===== src/rtl/sddt_cmd_pkg.sv =====
// Shared DDR command definitions: word width, opcode field, refresh command, arbiter state encoding.
package sddt_cmd_pkg;

    localparam int CMD_W   = 128;
    localparam int OPC_MSB = 127;
    localparam int OPC_LSB = 120;
    localparam int OPC_W   = OPC_MSB - OPC_LSB + 1;

    localparam logic [OPC_W-1:0] OPC_REF = 8'h0A;

    // All-bank refresh: opcode in the top byte, every other field zero.
    localparam logic [CMD_W-1:0] REF_CMD = CMD_W'(OPC_REF) << OPC_LSB;

    typedef enum logic [1:0] {
        ST_IDLE = 2'd0,
        ST_HOST = 2'd1,
        ST_REF  = 2'd2
    } arb_state_t;

endpackage


===== src/rtl/axis_skid_buf.sv =====
// Two-entry AXI-stream register slice: registered output, registered ready, full throughput.
module axis_skid_buf #(
    parameter int W = 128
) (
    input  logic         clk,
    input  logic         rst_n,
    input  logic [W-1:0] in_data,
    input  logic         in_valid,
    output logic         in_ready,
    output logic [W-1:0] out_data,
    output logic         out_valid,
    input  logic         out_ready
);

    logic [W-1:0] skid_data;
    logic         skid_valid;
    logic         live;
    logic         in_fire;

    // live keeps ready low through reset and the first cycle after release.
    assign in_ready = live & ~skid_valid;
    assign in_fire  = in_valid & in_ready;

    always_ff @(posedge clk or negedge rst_n) begin
        if (!rst_n) begin
            live       <= 1'b0;
            out_data   <= '0;
            out_valid  <= 1'b0;
            skid_data  <= '0;
            skid_valid <= 1'b0;
        end else begin
            live <= 1'b1;
            if (out_ready || !out_valid) begin
                if (skid_valid) begin
                    out_data   <= skid_data;
                    out_valid  <= 1'b1;
                    skid_valid <= 1'b0;
                end else begin
                    out_valid <= in_fire;
                    if (in_fire) out_data <= in_data;
                end
            end else if (in_fire) begin
                skid_data  <= in_data;
                skid_valid <= 1'b1;
            end
        end
    end

endmodule


===== src/rtl/cmd_arbiter.sv =====
// Merges host command groups with periodic refresh commands into one stream toward the DDR core.
// Optional statistics counters are built only when CMD_ARB_STATS_EN is defined.
module cmd_arbiter
    import sddt_cmd_pkg::*;
#(
    parameter int TREFI_CYCLES    = 5200,
    parameter int REF_MAX_PENDING = 8,
    parameter int REF_URGENT      = 4
) (
    input  logic             axi_aclk,
    input  logic             axi_aresetn,
    input  logic             ref_en,
    input  logic [CMD_W-1:0] S_AXIS_CMD_tdata,
    input  logic             S_AXIS_CMD_tvalid,
    input  logic             S_AXIS_CMD_tlast,
    output logic             S_AXIS_CMD_tready,
    output logic [CMD_W-1:0] M_AXIS_CMD_tdata,
    output logic             M_AXIS_CMD_tvalid,
    input  logic             M_AXIS_CMD_tready,
    output logic [3:0]       ref_pending,
    output logic             ref_overflow,
    output logic [31:0]      stat_host_beats,
    output logic [31:0]      stat_ref_issued
);

    localparam int TW = (TREFI_CYCLES > 1) ? $clog2(TREFI_CYCLES) : 1;

    arb_state_t       state, state_nxt;
    logic [TW-1:0]    timer;
    logic [3:0]       pending;
    logic             due;
    logic             ref_go;
    logic             host_sel, ref_sel;
    logic             ref_fire;
    logic             buf_ready;
    logic             buf_valid;
    logic [CMD_W-1:0] buf_data;

    assign due = ref_en && (timer == TW'(TREFI_CYCLES - 1));

    always_ff @(posedge axi_aclk or negedge axi_aresetn) begin
        if (!axi_aresetn)  timer <= '0;
        else if (!ref_en)  timer <= '0;
        else if (due)      timer <= '0;
        else               timer <= timer + TW'(1);
    end

    // Refresh goes first when urgent, or opportunistically when the host is quiet.
    assign ref_go = ref_en && ((pending >= 4'(REF_URGENT)) ||
                               (pending != 4'd0 && !S_AXIS_CMD_tvalid));

    always_comb begin
        state_nxt = state;
        host_sel  = 1'b0;
        ref_sel   = 1'b0;
        case (state)
            ST_IDLE: begin
                if (ref_go) begin
                    state_nxt = ST_REF;
                end else if (S_AXIS_CMD_tvalid) begin
                    host_sel = 1'b1;
                    // A single-beat group taken here never leaves IDLE.
                    if (!(buf_ready && S_AXIS_CMD_tlast)) state_nxt = ST_HOST;
                end
            end
            ST_HOST: begin
                host_sel = 1'b1;
                if (S_AXIS_CMD_tvalid && buf_ready && S_AXIS_CMD_tlast) state_nxt = ST_IDLE;
            end
            ST_REF: begin
                ref_sel = 1'b1;
                if (buf_ready) state_nxt = ST_IDLE;
            end
            default: state_nxt = ST_IDLE;
        endcase
    end

    always_ff @(posedge axi_aclk or negedge axi_aresetn) begin
        if (!axi_aresetn) state <= ST_IDLE;
        else              state <= state_nxt;
    end

    assign S_AXIS_CMD_tready = host_sel & buf_ready;
    assign ref_fire          = ref_sel & buf_ready;
    assign buf_valid         = ref_sel ? 1'b1 : (host_sel & S_AXIS_CMD_tvalid);
    assign buf_data          = ref_sel ? REF_CMD : S_AXIS_CMD_tdata;

    always_ff @(posedge axi_aclk or negedge axi_aresetn) begin
        if (!axi_aresetn) begin
            pending      <= '0;
            ref_overflow <= 1'b0;
        end else begin
            if (due && pending == 4'(REF_MAX_PENDING)) ref_overflow <= 1'b1;
            case ({due, ref_fire})
                2'b10:   if (pending != 4'(REF_MAX_PENDING)) pending <= pending + 4'd1;
                2'b01:   if (pending != 4'd0) pending <= pending - 4'd1;
                default: pending <= pending;
            endcase
        end
    end

    assign ref_pending = pending;

    axis_skid_buf #(.W(CMD_W)) u_skid (
        .clk       (axi_aclk),
        .rst_n     (axi_aresetn),
        .in_data   (buf_data),
        .in_valid  (buf_valid),
        .in_ready  (buf_ready),
        .out_data  (M_AXIS_CMD_tdata),
        .out_valid (M_AXIS_CMD_tvalid),
        .out_ready (M_AXIS_CMD_tready)
    );

`ifdef CMD_ARB_STATS_EN
    logic        host_fire;
    logic [31:0] host_cnt, ref_cnt;

    assign host_fire = S_AXIS_CMD_tvalid & S_AXIS_CMD_tready;

    always_ff @(posedge axi_aclk or negedge axi_aresetn) begin
        if (!axi_aresetn) begin
            host_cnt <= '0;
            ref_cnt  <= '0;
        end else begin
            if (host_fire) host_cnt <= host_cnt + 32'd1;
            if (ref_fire)  ref_cnt  <= ref_cnt + 32'd1;
        end
    end

    assign stat_host_beats = host_cnt;
    assign stat_ref_issued = ref_cnt;
`else
    assign stat_host_beats = '0;
    assign stat_ref_issued = '0;
`endif

endmodule


===== config.mk =====
export PLATFORM = asap7
export DESIGN_NAME = cmd_arbiter
export DESIGN_NICKNAME = d
export VERILOG_FILES = /design/src/rtl/sddt_cmd_pkg.sv /design/src/rtl/axis_skid_buf.sv /design/src/rtl/cmd_arbiter.sv
export SDC_FILE = /design/constraint.sdc
export NUM_CORES = 1
export LEC_CHECK = 0
export BUFFER_PORTS_ARGS = -buffer_cell BUFx2_ASAP7_75t_R
export CORE_ASPECT_RATIO = 0.8
export CORE_MARGIN = 2.5
export CORE_UTILIZATION = 57
export CORNER = WC
export CTS_CLUSTER_SIZE = 10
export DETAILED_ROUTE_END_ITERATION = 8
export PLACE_DENSITY = 0.83
export SLEW_MARGIN = 10
export SYNTH_ARGS = -nofsm -noshare
export SYNTH_HDL_FRONTEND = slang
export SYNTH_HIERARCHICAL = 1
export SYNTH_MINIMUM_KEEP_SIZE = 0
export SYNTH_SLANG_ARGS = --single-unit

===== constraint.sdc =====
# times in ps, capacitances in fF
create_clock -name axi_aclk -period 680 [get_ports axi_aclk]
set_clock_uncertainty 15 [all_clocks]
set_input_delay 136 -clock axi_aclk [delete_from_list [all_inputs] [get_ports axi_aclk]]
set_output_delay 136 -clock axi_aclk [all_outputs]
set_load 3 [all_outputs]

==> summary.md, run 1 <==
| Metric | Value |
|---|---|
| Result of the run | `finished clean` |
| Synthesized instance count | `1587` |
| Iteration count of the initial detailed-routing pass | `4` |
| M2 Wirelength | `1670 um` |
| Crit share post-route | `0.925` |
| Relative area change from synthesis to final layout | `16.0%` |
| Hold/Removal Path Class | `primary input to asynchronous set/reset pin` |
| Number of setup buffers added after CTS | `0` |
| Avg Vias per Cell | `6.98` |
| YS warnings | `33` |
| Filler Cells Inserted | `1978` |
| Startpoint kind of the worst setup timing path | `flip-flop` |
| Detailed-placement wirelength estimate | `3840 um` |
| Non-filler instance count after layout | `2220` |
| PwrDens | `8500 nW/um^2` |
| Largest net degree at the start of global routing | `91` |
| # H-tree levels | `1` |
| Async S/R FF share, synth | `1.00` |
| Wire length of the first global-routing pass | `7940 um` |
| Crit. End Element | `output port` |
| Arrival time of the worst setup path | `478 ps` |
| P_leak | `2320 nW` |
| Top-level port count | `333` |
| Area of the mapped netlist | `222 um^2` |
| Floorplan row count | `64` |
| Net switching power | `826 uW` |
| Number of antenna diodes | `0` |
| Ys flop type | `DFFASRHQNx1_ASAP7_75t_R` |
| Clock power frac | `0.175` |
| Overall via count from detail_route | `15486` |
| Placer's final routability congestion estimate | `0.547` |
| VDD IR max | `5.28 mV` |
| Master of the slowest instance on the critical path | `DFFASRHQNx1_ASAP7_75t_R` |
| Area taken by flip-flops and latches | `106 um^2` |
| Buffers added on ports | `268` |
| Initial cell density of the core | `0.584` |
| Most common cell in the netlist | `DFFASRHQNx1_ASAP7_75t_R` |
| Sum of M4 wire segment lengths after detailed routing | `690 um` |
| Proportion of layout cells with a drive suffix above 1 | `0.300` |
| DRC Markers | `0` |
| Combinational cell fraction of total power | `0.464` |
| Share of the yosys chip area belonging to registers | `0.477` |
| Number of distinct library cell variants in the gate-level netlist after synthesis | `33` |
| Fmax | `1590 MHz` |
| R2r setup slk | `82 ps` |
| GRT Resource Usage Total | `0.0992` |
| Hold Violations, Final | `0` |
| Fin. max-slew vios | `0` |
| Die outline area | `612 um^2` |
| Die extent in y | `22.6 um` |
| Sum of routed wire length over all layers | `5190 um` |
| Max FO, Critical Path | `5` |
| Highest cell delay on the worst timing path | `105 ps` |
| Final routed wire length divided by cell count | `2.34 um` |
| Area of the multi-input gates | `92.4 um^2` |
| Synthesized area per cell | `0.140 um^2` |
| Cell types with the highest counts after synthesis | `DFFASRHQNx1_ASAP7_75t_R, INVx1_ASAP7_75t_R, AND3x1_ASAP7_75t_R` |
| Num Clock Sinks | `279` |
| Vias in the first global route | `14226` |
| Cell Int Power | `1.36 mW` |
| Slew HR | `0.115` |
| Total of flip-flops plus latches after synthesis | `279` |
| Crit path kind | `flip-flop to output port` |
| Post-route minimum period | `629 ps` |
| CTS tree | `done` |
| Grt ovf | `0` |
| Worst setup timing slack at the placement stage | `71.6 ps` |
| Worst skew pair latency | `144 ps` |
| Setup repair after global routing missed its margin | `no` |
| WHS | `18.1 ps` |
| Fin util | `0.677` |
| Family of cells with the greatest summed delay on the critical path | `simple AND/OR/NAND/NOR gates` |
| # placed instances | `2186` |
| Aggregate negative setup slack | `0 ps` |
| Proportion of power drawn by flip-flops and latches | `0.362` |
| Root buf cell | `BUFx8_ASAP7_75t_R` |
| Required @ worst endpoint | `529 ps` |
| Max Cap Violations | `0` |
| List of cells traversed by the critical path | `AND4x1 > OR3x1 > AO21x1 > AND3x1 > BUFx2` |
| Setup Viol. Count Final | `0` |
| Register clock-pin slew on the reported worst setup and hold paths | `17 ps` |
| # nets final | `2227` |
| M3 layer wire length in the routed design | `2430 um` |
| Net switching share of the total power | `0.378` |
| Area of the core | `380 um^2` |
| Slew at the pin closest to its max-slew limit | `283 ps` |
| Maximum buffer depth of the clock tree | `3` |
| Chip width | `27.1 um` |
| ANT nets after route | `0` |
| First-iteration detailed-routing DRC count | `397` |
| Synth top area cells | `DFFASRHQNx1_ASAP7_75t_R, AOI21x1_ASAP7_75t_R, OA21x2_ASAP7_75t_R` |
| Portion of synthesized cell area occupied by the leading cell type | `0.477` |
| Slack of the critical path | `51.2 ps` |
| Library cell with the largest summed area after synthesis | `DFFASRHQNx1_ASAP7_75t_R` |
| TritonCTS buffer count | `31` |
| CP bufs+invs | `1` |
## cell usage in the layout (no fill, tap or decap)
master,Yosys,routed
AND3x1_ASAP7_75t_R,144,144
XNOR2x2_ASAP7_75t_R,1,1
OR5x1_ASAP7_75t_R,1,1
AO21x2_ASAP7_75t_R,1,1
TIEHIx1_ASAP7_75t_R,2,280
OA21x2_ASAP7_75t_R,131,131
BUFx16f_ASAP7_75t_R,0,28
AND4x1_ASAP7_75t_R,2,2
INVx1_ASAP7_75t_R,146,146
BUFx2_ASAP7_75t_R,112,283
INVx2_ASAP7_75t_R,1,1
TIELOx1_ASAP7_75t_R,1,64
BUFx8_ASAP7_75t_R,0,4
BUFx6f_ASAP7_75t_R,15,16
BUFx3_ASAP7_75t_R,40,10
AND2x2_ASAP7_75t_R,134,134
OR3x1_ASAP7_75t_R,7,7
FAx1_ASAP7_75t_R,1,1
OA211x2_ASAP7_75t_R,2,2
OR5x2_ASAP7_75t_R,1,1
AO32x1_ASAP7_75t_R,1,1
XOR2x2_ASAP7_75t_R,4,4
AOI21x1_ASAP7_75t_R,129,129
OAI21x1_ASAP7_75t_R,4,4
XNOR2x1_ASAP7_75t_R,2,2
OR2x4_ASAP7_75t_R,2,2
OR2x2_ASAP7_75t_R,4,4
BUFx5_ASAP7_75t_R,0,2
AO21x1_ASAP7_75t_R,133,133
OR4x2_ASAP7_75t_R,3,3
INVx8_ASAP7_75t_R,0,1
NAND2x1_ASAP7_75t_R,137,137
OR4x1_ASAP7_75t_R,4,4
DFFASRHQNx1_ASAP7_75t_R,279,279
NOR2x1_ASAP7_75t_R,130,130
## power by group through the flow
stage / clock (mW) / sequential, mW / combinational [mW]
6_report: 0.382 / 0.791 / 1.01
5_1_grt: 0.398 / 0.803 / 1.07
4_1_cts: 0.384 / 0.791 / 1.02
3_5_place_dp: 0 / 0.796 / 1.01
3_3_place_gp: 0 / 0.791 / 1.00
2_1_floorplan: 0 / 0.774 / 0.844
## stage by stage
stage                     area (um^2)  total power, mW
final                             257             2.19
after global routing              257             2.27
after CTS                         257             2.19
after detailed placement          247             1.81
after global placement            247             1.79
after floorplan                   237             1.62
## worst paths after layout
check | start | to | cells after the start
max in group asynchronous | axi_aresetn | u_skid/out_data[51] | 3
worst max register to register | timer[0] | ref_pending[2] | 9
min in group axi_aclk | ref_en | timer[8] | 2
worst min-delay path | axi_aresetn | u_skid/skid_data[84] | 2
worst max-delay path | ref_pending[2] | S_AXIS_CMD_tready | 5
worst min register to register | u_skid/out_data[84] | u_skid/out_data[84] | 1
## layout make-up
cell class,instances,share of cell area
multi-input cells,978,0.359
clock buffers,32,0.0372
clock inverters,1,0.000567
inverters,147,0.0250
well taps,128,0.0145
tie cells,344,0.0585
repair buffers,311,0.0940
flip-flops and latches,279,0.411
## metal layers
layer  track usage  up-vias  share of wire
M7               0        -              0
M4          0.0432      287           0.13
M6               0        0              0
M1               -     5670              -
M5          0.0395        4          0.076
M3           0.193     1193           0.47
M2           0.212     8332           0.32
## repair_timing
item	4_1_cts	5_1_grt
gates resized for setup	0	0
hold buffers	0	1
endpoints found under the hold margin	0	3
## kinds of logic (layout without fill, tap and decap cells)
| logic type | count (synthesis) | count (layout) | share of synthesized area |
|---|---|---|---|
| buf+inv | 327 | 491 | 0.106 |
| compound gates | 401 | 401 | 0.185 |
| flops | 279 | 279 | 0.477 |
| other cells | 3 | 344 | 0.000592 |
| fa+ha+maj | 1 | 1 | 0.000921 |
| simple gates | 569 | 569 | 0.226 |
| xor+xnor | 7 | 7 | 0.00519 |
## flip-flops by register name, indices dropped and copies added, names as in the netlist
signal / flops
u_skid/out_valid: 1
state: 2
u_skid/skid_data: 128
u_skid/out_data: 128
ref_pending: 4
u_skid/live: 1
u_skid/skid_valid: 1
timer: 13
ref_overflow: 1
Note: power is estimated with default switching activity, not from simulation.
==> run 2: changes to the inputs <==
CORE_UTILIZATION = 56   (was 57)
PLACE_DENSITY = 0.82   (was 0.83)
SYNTH_HIERARCHICAL = default   (was 1)
SYNTH_MINIMUM_KEEP_SIZE = default   (was 0)
==> run 2 against run 1 <==
Against the previous run: combinational power fell by 9.6%; worst setup slack improved by 17 ps; die area fell by 2.7%; global-route usage up 0.15 points; largest cell class unchanged; final cell count down 0.23%.
==> summary.md, run 2 <==
| Metric | Value |
|---|---|
| Setup Viol. Count Final | `0` |
| Placer's final routability congestion estimate | `0.554` |
| Aggregate negative setup slack | `0 ps` |
| Arrival time of the worst setup path | `695 ps` |
| Most common cell in the netlist | `DFFASRHQNx1_ASAP7_75t_R` |
| Ys flop type | `DFFASRHQNx1_ASAP7_75t_R` |
| Compound-gate portion of the synthesized area | `0.181` |
| Slew at the pin closest to its max-slew limit | `254 ps` |
| Cell types with the highest counts after synthesis | `DFFASRHQNx1_ASAP7_75t_R, INVx1_ASAP7_75t_R, AND3x1_ASAP7_75t_R` |
| P_leak | `2250 nW` |
| Register clock-pin slew on the reported worst setup and hold paths | `17 ps` |
| Area of the mapped netlist | `211 um^2` |
| Fmax | `1630 MHz` |
| Async S/R FF share, synth | `1.00` |
| M2 Wirelength | `1630 um` |
| Synthesized area per cell | `0.133 um^2` |
| Final routed wire length divided by cell count | `2.34 um` |
| Grt ovf | `0` |
| ANT nets after route | `0` |
| # nets final | `2225` |
| DRC Markers | `0` |
| Maximum buffer depth of the clock tree | `3` |
| Worst skew pair latency | `140 ps` |
| List of cells traversed by the critical path | `INVx4 > BUFx6f > BUFx3 > AO21x1 > OA21x2` |
| Overall via count from detail_route | `15642` |
| Fraction of the mapped netlist area in adder cells | `0.000969` |
| Highest-count cells in the layout ignoring fill and taps | `BUFx2_ASAP7_75t_R, TIEHIx1_ASAP7_75t_R, DFFASRHQNx1_ASAP7_75t_R, INVx1_ASAP7_75t_R, AND3x1_ASAP7_75t_R` |
| PwrDens | `8170 nW/um^2` |
| Post-route minimum period | `612 ps` |
| Iteration count of the initial detailed-routing pass | `4` |
| Fin. max-slew vios | `0` |
| CTS hold repair buffers | `0` |
| Most common library cell in the layout ignoring fill and taps | `BUFx2_ASAP7_75t_R` |
| Top-level port count | `333` |
| Result of the run | `finished clean` |
| R2r setup slk | `68 ps` |
| Relative area change from synthesis to final layout | `17.9%` |
| Combinational family with the most area after synthesis | `simple AND/OR/NAND/NOR gates` |
| Hold/Removal Path Class | `primary input to asynchronous set/reset pin` |
| Number of setup buffers added after CTS | `0` |
| Floorplan row count | `63` |
| Library cell with the largest summed area after synthesis | `DFFASRHQNx1_ASAP7_75t_R` |
| Filler Cells Inserted | `1932` |
| TritonCTS buffer count | `31` |
| CTS tree | `done` |
| Synthesized instance count | `1588` |
| Die extent in y | `22.3 um` |
| Initial cell density of the core | `0.573` |
| Proportion of layout cells with a drive suffix above 1 | `0.238` |
| First-iteration detailed-routing DRC count | `437` |
| Cell depth of the worst flop-to-flop path | `5` |
| Crit share post-route | `0.900` |
| Root buf cell | `BUFx8_ASAP7_75t_R` |
| WHS | `1.71 ps` |
| Crit. End Element | `flip-flop` |
| Number of distinct library cell variants in the gate-level netlist after synthesis | `32` |
| Max FO, Critical Path | `78` |
| Die outline area | `596 um^2` |
| Detailed-placement wirelength estimate | `3660 um` |
| Post-synthesis share of cell area spent on xor and xnor gates | `0.00471` |
| Wire length of the first global-routing pass | `7880 um` |
| Max Cap Violations | `0` |
| Cts repair resizes | `0` |
| Setup repair after global routing missed its margin | `no` |
| GRT Resource Usage Total | `0.101` |
| Master of the slowest instance on the critical path | `DFFASRHQNx1_ASAP7_75t_R` |
| Regs by FF count | `u_skid.out_data: 128 flops, u_skid.skid_data: 128 flops, timer: 13 flops` |
| Total of flip-flops plus latches after synthesis | `279` |
| Crit path kind | `flip-flop to flip-flop` |
| Buffers added on ports | `268` |
| VDD IR max | `5.96 mV` |
| Startpoint kind of the worst setup timing path | `flip-flop` |
| Chip width | `26.7 um` |
| Highest cell delay on the worst timing path | `160 ps` |
| Avg Vias per Cell | `7.06` |
| YS warnings | `1` |
| Synth top area cells | `DFFASRHQNx1_ASAP7_75t_R, AND3x1_ASAP7_75t_R, AO21x1_ASAP7_75t_R` |
| Slew HR | `0.208` |
| Vias in the first global route | `14133` |
| Sum of M4 wire segment lengths after detailed routing | `781 um` |
| Share of the yosys chip area belonging to registers | `0.502` |
| Num Clock Sinks | `279` |
| Hold Violations, Final | `0` |
| # H-tree levels | `1` |
| Portion of synthesized cell area occupied by the leading cell type | `0.502` |
| Area of the core | `367 um^2` |
| Largest net degree at the start of global routing | `85` |
| Required @ worst endpoint | `763 ps` |
| Post-synthesis simple-gate area fraction | `0.185` |
| Destination of the worst register-to-register timing path | `u_skid.out_data[7]` |
| Number of antenna diodes | `0` |
| Sum of routed wire length over all layers | `5180 um` |
| Fin util | `0.676` |
| RR Startpoint | `u_skid.skid_valid` |
| M3 layer wire length in the routed design | `2400 um` |
## run 2: how the worst max path moves through the flow
stage | from | endpoint | slack (ps) | cells past startpoint
global placement | timer[4] | ref_pending[2] | 102 | 9
finish | u_skid.skid_valid | u_skid.out_data[7] | 68 | 5
global route | u_skid.skid_valid | u_skid.out_data[7] | 64 | 5
detailed placement | timer[4] | ref_pending[2] | 99 | 9
floorplan | timer[4] | ref_pending[2] | 120 | 9
CTS | u_skid.skid_valid | S_AXIS_CMD_tready | 93 | 3
## run 2: cell type report
class                      instances  area, um^2  area share
tie                              344        15.0      0.0606
clock buffer                      32        9.58      0.0386
tap                              126        3.67      0.0148
multi-input combinational        853        78.3       0.315
inverter                         272        12.0      0.0482
timing repair buffer             309        24.0      0.0967
sequential                       279         106       0.426
## run 2: kinds of logic after synthesis
| logic type | after synthesis |
|---|---|
| adder cells (fa/ha/maj) | 1 |
| XOR/XNOR | 6 |
| buffers and inverters | 454 |
| AO/OA/AOI/OAI | 406 |
| AND/OR/NAND/NOR | 440 |
| other | 2 |
| flip-flops | 279 |
## run 2: per-layer routing
metal  vias to the layer above  track usage
M1                        5685            -
M2                        8285        0.223
M3                        1384        0.191
M4                         284       0.0434
M5                           2       0.0392
M6                           2            0
M7                           -            0
## run 2: power by group
| part | total (mW) | switching (mW) | internal [mW] |
|---|---|---|---|
| combinational | 0.913 | 0.480 | 0.431 |
| sequential | 0.738 | 0.0993 | 0.638 |
| clock | 0.376 | 0.142 | 0.234 |
## run 2: per-stage QoR
step	cells	power, mW	worst slack (ps)	instance area, um^2
2_1_floorplan	1930	1.47	120	226
3_3_place_gp	2183	1.64	102	239
3_5_place_dp	2183	1.65	98.8	239
4_1_cts	2215	2.03	92.7	248
5_1_grt	2215	2.10	63.8	248
6_report	2215	2.03	68.2	248
## run 2: worst max-delay path, delay by kind of cell (launching register included)
family / cells / cell delay [ps]
buf+inv: 3 / 234
flops: 1 / 160
compound gates: 2 / 84
==> run 3: changes to the inputs <==
CORE_UTILIZATION = 25   (was 56)
PLACE_DENSITY = default   (was 0.82)
==> run 3 against run 2 <==
Against the previous run: hold slack better by 21 ps; routed wire length up 14%; sequential share of layout area fell by 0.81 points; utilization down 37 points; register-to-register slack improved by 18 ps; sequential power about the same; largest cell class unchanged.
==> summary.md, run 3 (synthesis results as in run 2) <==
| Metric | Value |
|---|---|
| Net switching share of the total power | `0.359` |
| Avg Vias per Cell | `6.72` |
| Largest net degree at the start of global routing | `90` |
| Startpoint kind of the worst setup timing path | `flip-flop` |
| Crit. End Element | `output port` |
| First-iteration detailed-routing DRC count | `420` |
| Worst setup timing slack at the placement stage | `79.4 ps` |
| Vias in the first global route | `14162` |
| Floorplan row count | `95` |
| Relative area change from synthesis to final layout | `20.2%` |
| P_leak | `2280 nW` |
| Die extent in y | `31.0 um` |
| Grt ovf | `0` |
| Area of the core | `831 um^2` |
| Combinational cell fraction of total power | `0.453` |
| Setup Viol. Count Final | `0` |
| Final routed wire length divided by cell count | `2.52 um` |
| Detailed-placement wirelength estimate | `4170 um` |
| # H-tree levels | `1` |
| Overall via count from detail_route | `15736` |
| CP Launch Point | `u_skid.skid_valid` |
| Worst skew pair latency | `143 ps` |
| Slew at the pin closest to its max-slew limit | `283 ps` |
| Buffers added on ports | `268` |
| Wire length of the first global-routing pass | `8640 um` |
| TritonCTS buffer count | `31` |
| # nets final | `2238` |
| Endpoint of the worst setup timing path | `S_AXIS_CMD_tready` |
| ANT nets after route | `0` |
| Root buf cell | `BUFx8_ASAP7_75t_R` |
| Crit share post-route | `0.922` |
| Placer's final routability congestion estimate | `0.546` |
| Maximum buffer depth of the clock tree | `3` |
| Fmax | `1600 MHz` |
| Die outline area | `1160 um^2` |
| Crit path kind | `flip-flop to output port` |
| Net switching power | `734 uW` |
| Final Power | `2.04 mW` |
| Arrival time of the worst setup path | `476 ps` |
| Proportion of layout cells with a drive suffix above 1 | `0.243` |
| Initial cell density of the core | `0.253` |
| Max Cap Violations | `0` |
| Slew HR | `0.116` |
| Post-route minimum period | `627 ps` |
| Iteration count of the initial detailed-routing pass | `6` |
| Setup repair after global routing missed its margin | `no` |
| Sum of routed wire length over all layers | `5900 um` |
| GRT Resource Usage Total | `0.0584` |
| Top-level port count | `333` |
| Highest-count cells in the layout ignoring fill and taps | `BUFx2_ASAP7_75t_R, TIEHIx1_ASAP7_75t_R, DFFASRHQNx1_ASAP7_75t_R, INVx1_ASAP7_75t_R, AND3x1_ASAP7_75t_R` |
| R2r setup slk | `86 ps` |
| Destination of the worst register-to-register timing path | `ref_pending[2]` |
| Proportion of power drawn by flip-flops and latches | `0.359` |
| VDD IR max | `3.39 mV` |
| Register clock-pin slew on the reported worst setup and hold paths | `18 ps` |
| CTS tree | `done` |
| Clock power frac | `0.188` |
| Required @ worst endpoint | `529 ps` |
| Hold/Removal Path Class | `primary input to flip-flop` |
| DRC Markers | `0` |
| Cts repair resizes | `0` |
| Filler Cells Inserted | `3851` |
| Slack of the critical path | `53.2 ps` |
| Cell depth of the worst flop-to-flop path | `9` |
| Max FO, Critical Path | `57` |
| RR Startpoint | `timer[4]` |
| Num Clock Sinks | `279` |
| Fin util | `0.305` |
| Result of the run | `finished clean` |
| Cell Int Power | `1.31 mW` |
| Hold Violations, Final | `0` |
| Chip width | `37.4 um` |
| PwrDens | `8080 nW/um^2` |
| Fin. max-slew vios | `0` |
| Aggregate negative setup slack | `0 ps` |
| Number of antenna diodes | `0` |
| Regs by FF count | `u_skid.out_data: 128 flops, u_skid.skid_data: 128 flops, timer: 13 flops` |
| Most common library cell in the layout ignoring fill and taps | `BUFx2_ASAP7_75t_R` |
run 3: cell types whose count changed in the layout (fill, tap and decap cells not counted), sizes merged:
cell	change
BUF	+13
run 3: cell type report:
| type | instances | area [um^2] | area share |
|---|---|---|---|
| repair buffers | 322 | 25.6 | 0.101 |
| well taps | 238 | 6.94 | 0.0274 |
| multi-input cells | 853 | 78.3 | 0.309 |
| tie cells | 344 | 15.0 | 0.0594 |
| flip-flops and latches | 279 | 106 | 0.418 |
| inverters | 272 | 12.0 | 0.0472 |
| clock buffers | 32 | 9.58 | 0.0378 |
run 3: timing repair:
action / CTS / global route
hold buffers: 0 / 1
setup buffers: 0 / 2
endpoints found under the setup margin: 0 / 1
hold endpoints to repair: 0 / 3
run 3: critical path: stages (launching register included):
cell and delay, ps:
DFFASRHQNx1_ASAP7_75t_R 115, BUFx5_ASAP7_75t_R 79, NAND2x1_ASAP7_75t_R 56, NOR2x1_ASAP7_75t_R 33, BUFx2_ASAP7_75t_R 43
run 3: through the flow:
step	hold WS, ps	std cells	cell area [um^2]
5_1_grt	13.1	2340	253
2_1_floorplan	69.2	1930	226
4_1_cts	6.53	2335	252
3_5_place_dp	74.5	2303	243
3_3_place_gp	71.5	2303	243
6_report	22.5	2340	253
run 3: worst min-delay path by stage:
| stage | from | to | slack (ps) | cells after the start |
|---|---|---|---|---|
| after floorplan | u_skid.skid_data[121] | u_skid.skid_data[121] | 69 | 1 |
| after global routing | S_AXIS_CMD_tdata[124] | u_skid.skid_data[124] | 13 | 3 |
| after CTS | axi_aresetn | u_skid.out_data[31] | 7 | 1 |
| final | S_AXIS_CMD_tdata[124] | u_skid.skid_data[124] | 22 | 3 |
| after detailed placement | u_skid.skid_data[123] | u_skid.skid_data[123] | 75 | 1 |
| after global placement | u_skid.skid_data[123] | u_skid.skid_data[123] | 71 | 1 |
run 3: routing by layer:
metal  routed length (um)  GRT usage  part of all wire  up-vias
M1                      -          -                 -     5712
M5                    372     0.0204             0.063        0
M2                   2170      0.132              0.37     8617
M6                      0          0                 0        0
M4                    815     0.0316              0.14      266
M3                   2540      0.105              0.43     1141
M7                      0          0                 0        -
run 3: power by group through the flow:
stage                     sequential [mW]  combinational, mW  clock (mW)
after global routing                0.745              0.979       0.406
after CTS                           0.736              0.933       0.392
after detailed placement            0.741              0.928           0
after floorplan                     0.726              0.745           0
after global placement              0.741              0.920           0
final                               0.735              0.926       0.384
